===== src/rtl/mcycle_pkg.sv =====
// mcycle_pkg: shared opcodes, state encodings, ALU/mux codes and control bundle
package mcycle_pkg;

    localparam logic [5:0] OP_R    = 6'b000000;
    localparam logic [5:0] OP_LW   = 6'b100011;
    localparam logic [5:0] OP_SW   = 6'b101011;
    localparam logic [5:0] OP_BEQ  = 6'b000100;
    localparam logic [5:0] OP_J    = 6'b000010;
    localparam logic [5:0] OP_ADDI = 6'b001000;

    typedef enum logic [3:0] {
        FETCH  = 4'd0,
        DECODE = 4'd1,
        MEMADR = 4'd2,
        MEMRD  = 4'd3,
        MEMWB  = 4'd4,
        MEMWR  = 4'd5,
        EXEC   = 4'd6,
        RWB    = 4'd7,
        BRANCH = 4'd8,
        JUMP   = 4'd9,
        ADDIEX = 4'd10,
        ADDIWB = 4'd11,
        TRAP   = 4'd12
    } state_t;

    localparam logic [1:0] ALUOP_ADD   = 2'b00;
    localparam logic [1:0] ALUOP_SUB   = 2'b10;
    localparam logic [1:0] ALUOP_FUNCT = 2'b01;

    localparam logic [1:0] SRCB_B    = 2'b00;
    localparam logic [1:0] SRCB_4    = 2'b01;
    localparam logic [1:0] SRCB_IMM  = 2'b10;
    localparam logic [1:0] SRCB_IMM2 = 2'b11;

    localparam logic [1:0] PCSRC_ALU    = 2'b00;
    localparam logic [1:0] PCSRC_ALUOUT = 2'b01;
    localparam logic [1:0] PCSRC_JUMP   = 2'b10;

    typedef struct packed {
        logic       pcWrite;
        logic       pcWriteCond;
        logic       iorD;
        logic       memRead;
        logic       memWrite;
        logic       memToReg;
        logic       irWrite;
        logic       regDst;
        logic       regWrite;
        logic       aluSrcA;
        logic [1:0] aluSrcB;
        logic [1:0] aluOp;
        logic [1:0] pcSource;
        logic       illegalOp;
    } ctrl_t;

endpackage


===== src/rtl/mcycle_control_if.sv =====
// mcycle_control_if: opcode/memory handshake in, datapath control strobes out
interface mcycle_control_if #(parameter int CNT_W = 32);
    logic [5:0]       opcode;
    logic             memReady;
    logic             pcWrite;
    logic             pcWriteCond;
    logic             iorD;
    logic             memRead;
    logic             memWrite;
    logic             memToReg;
    logic             irWrite;
    logic             regDst;
    logic             regWrite;
    logic             aluSrcA;
    logic [1:0]       aluSrcB;
    logic [1:0]       aluOp;
    logic [1:0]       pcSource;
    logic             illegalOp;
    logic [3:0]       state;
    logic [CNT_W-1:0] instrCount;

    modport master (
        input  opcode, memReady,
        output pcWrite, pcWriteCond, iorD, memRead, memWrite, memToReg, irWrite,
               regDst, regWrite, aluSrcA, aluSrcB, aluOp, pcSource, illegalOp,
               state, instrCount
    );

    modport slave (
        output opcode, memReady,
        input  pcWrite, pcWriteCond, iorD, memRead, memWrite, memToReg, irWrite,
               regDst, regWrite, aluSrcA, aluSrcB, aluOp, pcSource, illegalOp,
               state, instrCount
    );
endinterface


===== src/rtl/mcycle_ctrl_decode.sv =====
// mcycle_ctrl_decode: combinational state + memReady -> datapath control strobes
module mcycle_ctrl_decode
    import mcycle_pkg::*;
(
    input  state_t state,
    input  logic   memReady,
    output ctrl_t  ctrl
);

    // every strobe defaults to 0; each state raises only what it needs
    always_comb begin
        ctrl = '0;
        case (state)
            FETCH: begin
                ctrl.memRead = 1'b1;
                ctrl.aluSrcB = SRCB_4;
                ctrl.irWrite = memReady;
                ctrl.pcWrite = memReady;
            end
            DECODE: ctrl.aluSrcB = SRCB_IMM2;
            MEMADR: begin
                ctrl.aluSrcA = 1'b1;
                ctrl.aluSrcB = SRCB_IMM;
            end
            MEMRD: begin
                ctrl.memRead = 1'b1;
                ctrl.iorD    = 1'b1;
            end
            MEMWB: begin
                ctrl.regWrite = 1'b1;
                ctrl.memToReg = 1'b1;
            end
            MEMWR: begin
                ctrl.memWrite = 1'b1;
                ctrl.iorD     = 1'b1;
            end
            EXEC: begin
                ctrl.aluSrcA = 1'b1;
                ctrl.aluOp   = ALUOP_FUNCT;
            end
            RWB: begin
                ctrl.regWrite = 1'b1;
                ctrl.regDst   = 1'b1;
            end
            BRANCH: begin
                ctrl.aluSrcA     = 1'b1;
                ctrl.aluOp       = ALUOP_SUB;
                ctrl.pcWriteCond = 1'b1;
                ctrl.pcSource    = PCSRC_ALUOUT;
            end
            JUMP: begin
                ctrl.pcWrite  = 1'b1;
                ctrl.pcSource = PCSRC_JUMP;
            end
            ADDIEX: begin
                ctrl.aluSrcA = 1'b1;
                ctrl.aluSrcB = SRCB_IMM;
            end
            ADDIWB: ctrl.regWrite = 1'b1;
            TRAP: ctrl.illegalOp = 1'b1;
            default: ;
        endcase
    end

endmodule


===== src/rtl/mcycle_control.sv =====
// mcycle_control: multicycle MIPS main control FSM with retired-instruction counter
module mcycle_control
    import mcycle_pkg::*;
#(
    parameter int CNT_W = 32
) (
    input  logic              clock,
    input  logic              reset_n,
    mcycle_control_if.master  bus
);

    state_t           state_q;
    state_t           state_d;
    ctrl_t            ctrl;
    logic             retire;
    logic [CNT_W-1:0] count_q;

    mcycle_ctrl_decode u_decode (
        .state    (state_q),
        .memReady (bus.memReady),
        .ctrl     (ctrl)
    );

    // next state; unlisted states (writebacks, TRAP, unused codes) return to FETCH
    always_comb begin
        state_d = FETCH;
        case (state_q)
            FETCH:  state_d = bus.memReady ? DECODE : FETCH;
            DECODE: state_d = (bus.opcode == OP_LW || bus.opcode == OP_SW) ? MEMADR :
                              (bus.opcode == OP_R)    ? EXEC   :
                              (bus.opcode == OP_BEQ)  ? BRANCH :
                              (bus.opcode == OP_J)    ? JUMP   :
                              (bus.opcode == OP_ADDI) ? ADDIEX : TRAP;
            MEMADR: state_d = (bus.opcode == OP_LW) ? MEMRD : MEMWR;
            MEMRD:  state_d = bus.memReady ? MEMWB : MEMRD;
            MEMWR:  state_d = bus.memReady ? FETCH : MEMWR;
            EXEC:   state_d = RWB;
            ADDIEX: state_d = ADDIWB;
            default: state_d = FETCH;
        endcase
    end

    // an instruction retires when a completing state hands back to FETCH; TRAP does not count
    assign retire = (state_d == FETCH) &&
                    (state_q inside {MEMWB, MEMWR, RWB, BRANCH, JUMP, ADDIWB});

    // state register, asynchronously returned to FETCH
    always_ff @(posedge clock or negedge reset_n) begin
        if (!reset_n) state_q <= FETCH;
        else          state_q <= state_d;
    end

    // retired-instruction counter, wraps naturally
    always_ff @(posedge clock or negedge reset_n) begin
        if (!reset_n)    count_q <= '0;
        else if (retire) count_q <= count_q + CNT_W'(1);
    end

    // PC/IR loads and memory requests are suppressed while reset is held so no
    // access is issued during an abort, even though FETCH itself requests a read
    assign bus.pcWrite     = reset_n & ctrl.pcWrite;
    assign bus.irWrite     = reset_n & ctrl.irWrite;
    assign bus.memRead     = reset_n & ctrl.memRead;
    assign bus.memWrite    = reset_n & ctrl.memWrite;
    assign bus.pcWriteCond = ctrl.pcWriteCond;
    assign bus.iorD        = ctrl.iorD;
    assign bus.memToReg    = ctrl.memToReg;
    assign bus.regDst      = ctrl.regDst;
    assign bus.regWrite    = ctrl.regWrite;
    assign bus.aluSrcA     = ctrl.aluSrcA;
    assign bus.aluSrcB     = ctrl.aluSrcB;
    assign bus.aluOp       = ctrl.aluOp;
    assign bus.pcSource    = ctrl.pcSource;
    assign bus.illegalOp   = ctrl.illegalOp;
    assign bus.state       = state_q;
    assign bus.instrCount  = count_q;

endmodule


===== src/flat_wrapper.sv =====
// flat-port wrapper written by rule: the top's interface ports become plain ports
module mcycle_control_flat import mcycle_pkg::*;
#(
    parameter int CNT_W = 32
)
  (clock, reset_n, bus_opcode, bus_memReady, bus_pcWrite, bus_pcWriteCond, bus_iorD, bus_memRead, bus_memWrite, bus_memToReg, bus_irWrite, bus_regDst, bus_regWrite, bus_aluSrcA, bus_aluSrcB, bus_aluOp, bus_pcSource, bus_illegalOp, bus_state, bus_instrCount);
  mcycle_control_if #(.CNT_W(CNT_W)) bus_i ();
  input  logic clock;
  input  logic reset_n;
  input wire logic [$bits(bus_i.opcode)-1:0] bus_opcode;
  input wire logic [$bits(bus_i.memReady)-1:0] bus_memReady;
  output wire logic [$bits(bus_i.pcWrite)-1:0] bus_pcWrite;
  output wire logic [$bits(bus_i.pcWriteCond)-1:0] bus_pcWriteCond;
  output wire logic [$bits(bus_i.iorD)-1:0] bus_iorD;
  output wire logic [$bits(bus_i.memRead)-1:0] bus_memRead;
  output wire logic [$bits(bus_i.memWrite)-1:0] bus_memWrite;
  output wire logic [$bits(bus_i.memToReg)-1:0] bus_memToReg;
  output wire logic [$bits(bus_i.irWrite)-1:0] bus_irWrite;
  output wire logic [$bits(bus_i.regDst)-1:0] bus_regDst;
  output wire logic [$bits(bus_i.regWrite)-1:0] bus_regWrite;
  output wire logic [$bits(bus_i.aluSrcA)-1:0] bus_aluSrcA;
  output wire logic [$bits(bus_i.aluSrcB)-1:0] bus_aluSrcB;
  output wire logic [$bits(bus_i.aluOp)-1:0] bus_aluOp;
  output wire logic [$bits(bus_i.pcSource)-1:0] bus_pcSource;
  output wire logic [$bits(bus_i.illegalOp)-1:0] bus_illegalOp;
  output wire logic [$bits(bus_i.state)-1:0] bus_state;
  output wire logic [$bits(bus_i.instrCount)-1:0] bus_instrCount;
  assign bus_i.opcode = bus_opcode;
  assign bus_i.memReady = bus_memReady;
  assign bus_pcWrite = bus_i.pcWrite;
  assign bus_pcWriteCond = bus_i.pcWriteCond;
  assign bus_iorD = bus_i.iorD;
  assign bus_memRead = bus_i.memRead;
  assign bus_memWrite = bus_i.memWrite;
  assign bus_memToReg = bus_i.memToReg;
  assign bus_irWrite = bus_i.irWrite;
  assign bus_regDst = bus_i.regDst;
  assign bus_regWrite = bus_i.regWrite;
  assign bus_aluSrcA = bus_i.aluSrcA;
  assign bus_aluSrcB = bus_i.aluSrcB;
  assign bus_aluOp = bus_i.aluOp;
  assign bus_pcSource = bus_i.pcSource;
  assign bus_illegalOp = bus_i.illegalOp;
  assign bus_state = bus_i.state;
  assign bus_instrCount = bus_i.instrCount;
  mcycle_control #(.CNT_W(CNT_W)) u_core (.clock(clock), .reset_n(reset_n), .bus(bus_i));
endmodule

===== config.mk =====
export PLATFORM = asap7
export DESIGN_NAME = mcycle_control_flat
export DESIGN_NICKNAME = d
export VERILOG_FILES = /design/src/rtl/mcycle_pkg.sv /design/src/rtl/mcycle_control_if.sv /design/src/rtl/mcycle_ctrl_decode.sv /design/src/rtl/mcycle_control.sv /design/src/flat_wrapper.sv
export SDC_FILE = /design/constraint.sdc
export NUM_CORES = 1
export LEC_CHECK = 0
export ABC_AREA = 1
export BUFFER_PORTS_ARGS = -buffer_cell BUFx2_ASAP7_75t_R
export CAP_MARGIN = 15
export CELL_PAD_IN_SITES_DETAIL_PLACEMENT = 0
export CELL_PAD_IN_SITES_GLOBAL_PLACEMENT = 1
export CORE_MARGIN = 1.5
export CORE_UTILIZATION = 35
export CORNER = WC
export DETAILED_ROUTE_END_ITERATION = 10
export PLACE_DENSITY = 0.76
export SLEW_MARGIN = 20
export SYNTH_ARGS = -nofsm -noshare
export SYNTH_HDL_FRONTEND = slang
export SYNTH_HIERARCHICAL = 1
export SYNTH_MINIMUM_KEEP_SIZE = 0
export SYNTH_SLANG_ARGS = --single-unit

===== constraint.sdc =====
# times in ps, capacitances in fF
create_clock -name clock -period 560 [get_ports clock]
set_input_delay 112 -clock clock [delete_from_list [all_inputs] [get_ports clock]]
set_output_delay 112 -clock clock [all_outputs]
set_load 0.5 [all_outputs]

==> summary.md, run 1 <==
| Metric | Value |
|---|---|
| Core area | 132 µm² |
| CTS buffer count | 5 |
| FMAX | 1.85 GHz |
| Layout Skew | 5.68 ps |
| M2 usage in global routing | 12.9% |
| GRT busiest layer | M2 |
| Port buffer count | 61 |
| Fin. Hold Viols | 0 |
| Final min period | 542 ps |
| Share of layout cells above drive strength 1 | 32.4% |
| Main flop type after synthesis | DFFASRHQNx1 |
| Max-slew headroom | 61.3% |
| Fin Hold WS | 67.5 ps |
| Vias/cell | 5.82 |
| Leading area contributor after synthesis | DFFASRHQNx1 |
| DR pass1 iterations | 3 |
| Initial DRC count | 43 |
| Worst min-delay path class | in2async |
| Gate power share | 56.7% |
| CTS Root Cell | BUFx4 |
| Routed wire length | 924 µm |
| Clk slew on worst S/H paths | 35 ps |
| Warnings, synthesis | 34 |
| GRT Total Usage | 5.42% |
| Vias | 3,260 |
| Ys async rst share | 100% |
| Critical path fanouts, max | 6 |
| Period utilization | 96.8% |
| Maxcap violations | 0 |
| Initial Util | 36.2% |
| Syn Inst Count | 376 |
| Row Count | 42 |
| Mapped Area | 47.9 µm² |
| RSZ-0062 raised after global routing | false |
| Sequential Power Share | 25.0% |
| Seq cells post-synth | 36 |
| Dpl cells | 552 |
| Req. time, crit path | 448 ps |
| Die X | 14.7 µm |
| Filler cells | 718 |
| # setup viols final | 0 |
| Setup crit end kind | primary output |
| Pwr per Cell Area | 3910 nW/µm² |
| Nets | 484 |
| Status | completed |
| Clock power frac | 18.3% |
| First-pass GRT wire length | 1520 µm |
| Int Power | 0.000112 W |
| Area growth syn-to-layout | 17.7% |
| Most frequent cells after synthesis | 64 x NAND2x1, 63 x NOR2x1, 45 x INVx1 |
| Die area | 216 µm² |
| Max Root-Sink Buffers | 2 |
| GR Util M4 | 1.57% |
| NetSw | 0.000108 W |
| Slew Viols, Final | 0 |
| Post-synthesis sequential area ratio | 28.5% |
| Avg Cell Area, Syn | 0.127 µm² |
| TritonCTS clock tree | built |
| CTS H-tree lvls | 2 |
| Final Total Pwr | 0.000220 W |
| DRT M2 WL | 393 µm |
| Slew of the pin with the lowest slew margin | 124 ps |
| Peak supply drop | 0.00145 V |
| Net Sw Frac | 49.0% |
| Layout Cells excl Fill | 560 |
| Clk sinks | 36 |
| Largest cells by area after synthesis | DFFASRHQNx1 28%, NAND2x1 12%, NOR2x1 12% |
| Drt drc | 0 |
| Grt M3 use | 10.7% |
| Worst path arrival time | 430 ps |
| Largest net degree at the start of global routing | 40 |
| Diode count | 0 |
| Critical path type | reg2out |
| M4 wire length | 58 µm |
| Die H | 14.7 µm |
| Synth unique cells | 30 |
| GP Congestion | 0.513 |
| Synth top area share | 28.5% |
| Vias in the first global route | 3,102 |
| Antenna Nets Post-Route | 0 |
| M3 routed WL | 443 µm |
| Setup_tns | 0 ps |
| Num ports | 62 |
| Critical path launch point type | register |
| Count leader, synth | NAND2x1 |
| Grt total ovfl | 0 |
| Worst-skew pair later-pin latency | 81 ps |
| Leakage Power | 636 nW |
| R2R cell count | 10 |
| DP HPWL | 782 µm |
| Drt wl/cell | 1.65 µm |
| Setup Fix Bufs, Post-CTS | 0 |
-- logic make-up after synthesis --
kind of cell / after synthesis / share of synthesized area, %
AND/OR/NAND/NOR: 191 / 39.8
XOR/XNOR: 31 / 10.4
buffers and inverters: 68 / 9.16
other: 1 / 0.0913
flip-flops: 36 / 28.5
AO/OA/AOI/OAI: 49 / 12.1
-- state kept, by name (all words and copies together), names as in the netlist --
signal                 flops
u_core/bus.instrCount     32
u_core/bus.state           4
-- worst paths after layout --
| path | startpoint | endpoint | slack [ps] |
|---|---|---|---|
| worst max-delay path | u_core/bus.state[0] | bus_memRead | 18 |
| worst min-delay path | reset_n | u_core/bus.instrCount[18] | 68 |
| worst max register to register | u_core/bus.state[1] | u_core/bus.instrCount[28] | 62 |
| worst min register to register | u_core/bus.instrCount[2] | u_core/bus.instrCount[2] | 102 |
| max in group asynchronous | reset_n | u_core/bus.instrCount[9] | 356 |
| min in group clock | bus_opcode[2] | u_core/bus.state[1] | 90 |
-- critical path: stages (launching register included) --
cell	delay, ps
DFFASRHQNx1	134
INVx2	58
NOR2x2	39
INVx1	37
AOI21x1	20
AND2x2	34
BUFx2	27
-- through the flow --
stage	utilization [%]	cell area (µm²)	setup WS [ps]
CTS	42.6	56.4	11.7
global route	42.6	56.4	1.81
detailed placement	42.0	55.5	68.7
finish	42.6	56.4	18.2
floorplan	-	49.4	124
global placement	41.7	55.1	75.3
-- cells in the final DEF, fill, tap and decap left out --
master and instances:
BUFx2 64, NAND2x1 64, NOR2x1 63, INVx1 45, DFFASRHQNx1 36, TIEHIx1 36
OAI21x1 33, XOR2x2 29, AND2x2 20, NAND3x1 10, NAND2x2 9, AOI21x1 9
INVx2 8, NOR3x1 7, BUFx4 5, INVx4 5, NOR2x2 5, AND4x1 5
AND3x1 4, OAI22x1 3, OR3x1 2, AO21x1 2, BUFx6f 2, BUFx8 1
INVx3 1, AO22x1 1, AO221x1 1, NAND3x2 1, OR2x2 1, XNOR2x2 1
BUFx10 1, BUFx3 1, XNOR2x1 1
-- final cells by class --
class	instances	area [µm²]	area share [%]
Clock buffer	6	0.685	1.22
Clock inverter	2	0.175	0.310
Inverter	57	2.77	4.91
Multi-Input combinational cell	271	29.8	52.9
Sequential cell	36	13.6	24.2
Tap cell	84	2.45	4.35
Tie cell	36	1.57	2.79
Timing Repair Buffer	68	5.25	9.31
-- power groups by stage --
stage,Combinational [W],Clock (W),Sequential [W]
after floorplan,0.000118,0,0.0000552
after global placement,0.000125,0,0.0000561
after detailed placement,0.000126,0,0.0000562
after CTS,0.000127,0.0000412,0.0000551
after global routing,0.000133,0.0000428,0.0000557
final,0.000125,0.0000403,0.0000551
-- repair_timing --
item | CTS | global route
hold buffers | 0 | 0
resized for setup | 0 | 1
endpoints found under the setup margin | 0 | 2
-- routing by layer --
layer  share of wire, %  up-vias
M1                    -     1307
M2                   43     1764
M3                   48      147
M4                  6.3       42
M5                  3.0        0
M6                    0        0
M7                    0        -
No activity file was read; power rests on OpenSTA's default activity.
==> inputs of run 2 (changes only) <==
==> constraint.sdc (replaced) <==
# times in ps, capacitances in fF
create_clock -name clock -period 560 [get_ports clock]
set_input_delay 112 -clock clock [delete_from_list [all_inputs] [get_ports clock]]
set_output_delay 112 -clock clock [all_outputs]
set_load 1 [all_outputs]
==> summary.md, run 2 (same netlist as run 1, synthesis figures left out) <==
| Metric | Value |
|---|---|
| Status | completed |
| M2 usage in global routing | 12.8% (-0.11 points) |
| Vias/cell | 5.98 (+2.7%) |
| GP Congestion | 0.514 (about the same) |
| Clk slew on worst S/H paths | 33 ps (-3 ps) |
| Vias | 3,349 (+2.7%) |
| Routed wire length | 943 µm (+2.1%) |
| # hold bufs at CTS | 0 (unchanged) |
| FMAX | 1.85 GHz (about the same) |
| Worst-skew pair later-pin latency | 81 ps (about the same) |
| Worst path arrival time | 430 ps (about the same) |
| Die X | 14.7 µm (unchanged) |
| Filler cells | 709 (-1.3%) |
| Drt wl/cell | 1.68 µm (+2.1%) |
| GRT busiest layer | M2 |
| TritonCTS clock tree | built |
| Diode count | 0 (unchanged) |
| WP buf/inv | 3 (unchanged) |
| CTS buffer count | 5 (unchanged) |
| DP HPWL | 785 µm (+0.36%) |
| Initial DRC count | 78 (+81%) |
| Fin Hold WS | 68.2 ps (+0.698 ps) |
| Max reg flops | 32 (unchanged) |
| # setup viols final | 0 (unchanged) |
| Final min period | 542 ps (-0.0865 ps) |
| Max-slew headroom | 52.9% (-8.4 points) |
| Grt M3 use | 11.1% (+0.40 points) |
| Die area | 216 µm² (unchanged) |
| Leakage Power | 635 nW (-0.15%) |
| Die H | 14.7 µm (unchanged) |
| Peak supply drop | 0.00135 V (-6.4%) |
| Finished Cell Area | 56.3 µm² (about the same) |
| CTS Root Cell | BUFx4 |
| Layout Skew | 5.14 ps (-0.546 ps) |
| Drt drc | 0 (unchanged) |
| Req. time, crit path | 448 ps (about the same) |
| Grt total ovfl | 0 (unchanged) |
| Share of layout cells above drive strength 1 | 32.4% (unchanged) |
| RSZ-0062 raised after global routing | false |
| Leading cell type in the layout, fill and taps excluded | BUFx2 |
| Worst min-delay path class | in2async |
| Post-cts sizing count | 0 (unchanged) |
| Critical path fanouts, max | 6 (unchanged) |
| Slew Viols, Final | 0 (unchanged) |
| Nets | 484 (unchanged) |
| Core area | 132 µm² (unchanged) |
| GR Util M4 | 1.69% (+0.11 points) |
| DR pass1 iterations | 2 (-1) |
| Port buffer count | 61 (unchanged) |
| Area after DPL | 55.5 µm² (unchanged) |
| Slowest CP cell | DFFASRHQNx1 |
| Fin. Hold Viols | 0 (unchanged) |
| Slew of the pin with the lowest slew margin | 151 ps (+26.8 ps) |
| Antenna Nets Post-Route | 0 (unchanged) |
| Pwr per Cell Area | 3940 nW/µm² (+0.82%) |
| Critical path launch point type | register |
| Clk sinks | 36 (unchanged) |
| Largest net degree at the start of global routing | 40 (unchanged) |
| Reg-to-reg slack, setup | 56 ps (-6 ps) |
| Maxcap violations | 0 (unchanged) |
| CP peak stage delay | 133 ps (about the same) |
| Row Count | 42 (unchanged) |
| Period utilization | 96.7% (about the same) |
| Setup_tns | 0 ps (unchanged) |
| CTS H-tree lvls | 2 (unchanged) |
| GRT Total Usage | 5.53% (+0.11 points) |
| Vias in the first global route | 3,207 (+3.4%) |
| Max Root-Sink Buffers | 2 (unchanged) |
| Initial Util | 36.2% (unchanged) |
| First-pass GRT wire length | 1550 µm (+2.4%) |
| Crit path cell chain | INVx2, NOR2x2, INVx1, AOI21x1, AND2x2, BUFx2 |
| Most frequent cells in the layout | 66 x BUFx2, 64 x NAND2x1, 63 x NOR2x1, 45 x INVx1 |
| Setup crit end kind | primary output |
| Crit-path leading delay family | flip-flops |
| Setup Fix Bufs, Post-CTS | 0 (unchanged) |
| Critical path type | reg2out |
| Num ports | 62 (unchanged) |
| Area growth syn-to-layout | 17.6% (about the same) |
==> run 2: cell types whose count changed in the layout (fill, tap and decap cells not counted), sizes merged <==
| cell | before | now |
|---|---|---|
| BUF | 74 | 76 |
| INV | 59 | 57 |
==> run 2: metal layers <==
layer  wire [µm]  vias to the layer above  part of all wire (%)
M1             -                     1306                     -
M2           393                     1833                    42
M3           455                      168                    48
M4            62                       42                   6.6
M5            32                        0                   3.4
M6             0                        0                     0
M7             0                        -                     0
==> run 2: area by class of cell <==
class	count	area (µm²)	share of cell area, %
Clock buffer	8	0.831	1.48
Inverter	57	2.77	4.92
Multi-Input combinational cell	271	29.8	52.9
Sequential cell	36	13.6	24.2
Tap cell	84	2.45	4.35
Tie cell	36	1.57	2.80
Timing Repair Buffer	68	5.25	9.32
==> run 2: where the power goes <==
| part | total [W] | internal (W) | leakage (nW) | switching, W |
|---|---|---|---|---|
| registers | 0.0000553 | 0.0000467 | 69.9 | 0.00000857 |
| logic | 0.000127 | 0.0000465 | 551 | 0.0000800 |
| clock network | 0.0000398 | 0.0000200 | 13.4 | 0.0000198 |
==> run 2: worst paths after layout <==
check / from / end / cells after the start
hold reg to reg: u_core/bus.instrCount[2] / u_core/bus.instrCount[2] / 1
max in group asynchronous: reset_n / u_core/bus.instrCount[3] / 4
hold / removal: reset_n / u_core/bus.instrCount[18] / 2
min in group clock: bus_opcode[2] / u_core/bus.state[1] / 3
setup / recovery: u_core/bus.state[0] / bus_memRead / 6
setup reg to reg: u_core/bus.state[1] / u_core/bus.instrCount[16] / 10
==> run 2: through the flow <==
step / std cells / utilization (%) / setup WS, ps / power [W]
global route: 560 / 42.6 / 0.0305 / 0.000233
CTS: 560 / 42.6 / 10.3 / 0.000225
global placement: 550 / 41.7 / 75.3 / 0.000183
detailed placement: 552 / 42.0 / 70.8 / 0.000185
finish: 560 / 42.6 / 18.3 / 0.000222
floorplan: 411 / - / 122 / 0.000176
==> run 2: worst register-to-register path: cells and delay by family, from the launching register on <==
family	cells	stage delay (ps)
AND/OR/NAND/NOR	6	188
flip-flops	1	134
buffers and inverters	3	130
AO/OA/AOI/OAI	1	18
==> inputs of run 3 (changes only) <==
--- a/config.mk
+++ b/config.mk
@@ -11,10 +11,10 @@
 export CELL_PAD_IN_SITES_DETAIL_PLACEMENT = 0
 export CELL_PAD_IN_SITES_GLOBAL_PLACEMENT = 1
 export CORE_MARGIN = 1.5
-export CORE_UTILIZATION = 35
+export CORE_UTILIZATION = 45
 export CORNER = WC
 export DETAILED_ROUTE_END_ITERATION = 10
-export PLACE_DENSITY = 0.76
+export PLACE_DENSITY = 0.91
 export SLEW_MARGIN = 20
 export SYNTH_ARGS = -nofsm -noshare
 export SYNTH_HDL_FRONTEND = slang
==> summary.md, run 3 (same netlist as run 1, synthesis figures left out) <==
| Metric | Value |
|---|---|
| Leakage Power | 639 nW (+0.65%) |
| Clock power frac | 15.6% (-2.3 points) |
| Die area | 177 µm² (-18%) |
| FMAX | 1.89 GHz (+2.6%) |
| Worst-skew pair later-pin latency | 80 ps (about the same) |
| Area growth syn-to-layout | 17.7% (about the same) |
| Slew Viols, Final | 0 (unchanged) |
| Vias/cell | 5.87 (-1.9%) |
| Core area | 102 µm² (-23%) |
| Pwr per Cell Area | 3930 nW/µm² (-0.34%) |
| Die H | 13.3 µm (-9.4%) |
| RSZ-0062 raised after global routing | false |
| DP HPWL | 741 µm (-5.6%) |
| Critical path launch point type | register |
| Clk slew on worst S/H paths | 55 ps (+22 ps) |
| Period utilization | 94.3% (-2.4 points) |
| Critical R2R Launch | u_core/bus.state[1] |
| Critical path startpoint | u_core/bus.state[3] |
| M4 wire length | 59 µm (-4.8%) |
| Nets | 489 (+1.0%) |
| Sequential Power Share | 24.3% (-0.6 points) |
| Max Root-Sink Buffers | 2 (unchanged) |
| Setup crit end kind | primary output |
| Clk sinks | 36 (unchanged) |
| Net Sw Frac | 49.8% (+1.0 points) |
| DR pass1 iterations | 2 (unchanged) |
| Reg-to-reg slack, setup | 41 ps (-15 ps) |
| TritonCTS clock tree | built |
| Setup_tns | 0 ps (unchanged) |
| Crit path to | bus_irWrite |
| # setup viols final | 0 (unchanged) |
| Drt wl/cell | 1.61 µm (-4.6%) |
| First-pass GRT wire length | 1510 µm (-2.5%) |
| Fin. Hold Viols | 0 (unchanged) |
| Maxcap violations | 0 (unchanged) |
| Drt drc | 0 (unchanged) |
| Share of layout cells above drive strength 1 | 33.1% (+0.70 points) |
| Antenna Nets Post-Route | 0 (unchanged) |
| Initial DRC count | 59 (-24%) |
| Critical path fanouts, max | 8 (+2) |
| CTS Root Cell | BUFx2 |
| Peak supply drop | 0.00198 V (+46%) |
| Worst min-delay path class | in2async |
| Slew of the pin with the lowest slew margin | 124 ps (-26.8 ps) |
| Grt total ovfl | 0 (unchanged) |
| Reg2reg end | u_core/bus.instrCount[2] |
| DRT M2 WL | 356 µm (-9.4%) |
| Max-slew headroom | 61.2% (+8.4 points) |
| Initial Util | 46.7% (+11 points) |
| CTS buffer count | 5 (unchanged) |
| Row Count | 37 (-12%) |
| CTS H-tree lvls | 2 (unchanged) |
| GP Congestion | 0.516 (+0.47%) |
| Gate power share | 60.1% (+2.9 points) |
| Final Total Pwr | 0.000221 W (-0.32%) |
| Critical path type | reg2out |
| Routed wire length | 892 µm (-5.4%) |
| M3 routed WL | 445 µm (-2.2%) |
| Diode count | 0 (unchanged) |
| Vias | 3,256 (-2.8%) |
| Most frequent cells in the layout | 74 x BUFx2, 64 x NAND2x1, 63 x NOR2x1, 45 x INVx1 |
| Worst path arrival time | 416 ps (-14 ps) |
| Req. time, crit path | 448 ps (about the same) |
| Final min period | 528 ps (-13.7 ps) |
| Die X | 13.3 µm (-9.4%) |
| Filler cells | 598 (-16%) |
| Status | completed |
| Leading cell type in the layout, fill and taps excluded | BUFx2 |
| Layout Skew | 9.34 ps (+4.20 ps) |
| Slowest CP cell | DFFASRHQNx1 |
| Int Power | 0.000111 W (-2.3%) |
| NetSw | 0.000110 W (+1.7%) |
| Largest net degree at the start of global routing | 35 (-13%) |
| R2R cell count | 10 (unchanged) |
| Max reg flops | 32 (unchanged) |
| Crit path cell chain | INVx2, BUFx2, NOR2x2, NAND2x1, NOR2x1, AND2x2, BUFx2 |
| Num ports | 62 (unchanged) |
| CP most frequent cell | BUFx2 |
| CP peak stage delay | 109 ps (-24 ps) |
| Vias in the first global route | 3,232 (+0.78%) |
| GRT Total Usage | 6.38% (+0.85 points) |
| Port buffer count | 61 (unchanged) |
run 3: power by group through the flow:
stage	registers [W]	logic (W)	clock network [W]
final	0.0000537	0.000133	0.0000346
after global routing	0.0000541	0.000141	0.0000373
after CTS	0.0000543	0.000133	0.0000352
after detailed placement	0.0000574	0.000130	0
after global placement	0.0000571	0.000128	0
after floorplan	0.0000552	0.000120	0
run 3: worst min-delay path by stage:
stage / from / end / cells past startpoint
floorplan: reset_n / u_core/bus.instrCount[0] / 0
global placement: u_core/bus.instrCount[2] / u_core/bus.instrCount[2] / 1
finish: reset_n / u_core/bus.state[2] / 1
detailed placement: u_core/bus.instrCount[2] / u_core/bus.instrCount[2] / 1
global route: reset_n / u_core/bus.state[3] / 1
CTS: reset_n / u_core/bus.state[3] / 1
run 3: critical path, delay by kind of cell, from the launching register on:
family                 cells  cell delay, ps
buffers and inverters      3             109
flip-flops                 1             109
AND/OR/NAND/NOR            4             116
run 3: metal layers:
layer | vias to the layer above | track usage, % | part of all wire (%)
M1 | 1317 | - | -
M2 | 1747 | 14.1 | 40
M3 | 151 | 13.3 | 50
M4 | 41 | 1.86 | 6.6
M5 | 0 | 1.69 | 3.5
M6 | 0 | 0 | 0
M7 | - | 0 | 0
run 3: stage by stage:
| stage | util [%] | instance area (µm²) | std cells | hold slack [ps] | setup slack (ps) |
|---|---|---|---|---|---|
| after floorplan | - | 49.4 | 411 | 83.8 | 122 |
| after global placement | 53.7 | 55.0 | 541 | 97.3 | 58.1 |
| after detailed placement | 53.7 | 55.0 | 541 | 100 | 46.9 |
| after CTS | 54.5 | 55.9 | 551 | 13.9 | 10.5 |
| after global routing | 55.0 | 56.4 | 555 | 6.16 | 6.95 |
| final | 55.0 | 56.4 | 555 | 15.4 | 31.9 |
run 3: area by class of cell:
| class | instances | area [µm²] | share of cell area [%] |
|---|---|---|---|
| timing repair buffer | 73 | 5.69 | 10.1 |
| tie | 36 | 1.57 | 2.79 |
| clock inverter | 1 | 0.0875 | 0.155 |
| inverter | 57 | 2.77 | 4.92 |
| sequential | 36 | 13.6 | 24.2 |
| tap | 74 | 2.16 | 3.83 |
| clock buffer | 7 | 0.612 | 1.09 |
| multi-input combinational | 271 | 29.8 | 52.9 |
run 3: what timing repair did:
item,CTS,global route
resized for setup,1,0
setup buffers,2,2
gates cloned,0,0
hold buffers,0,0
endpoints found under the setup margin,4,3
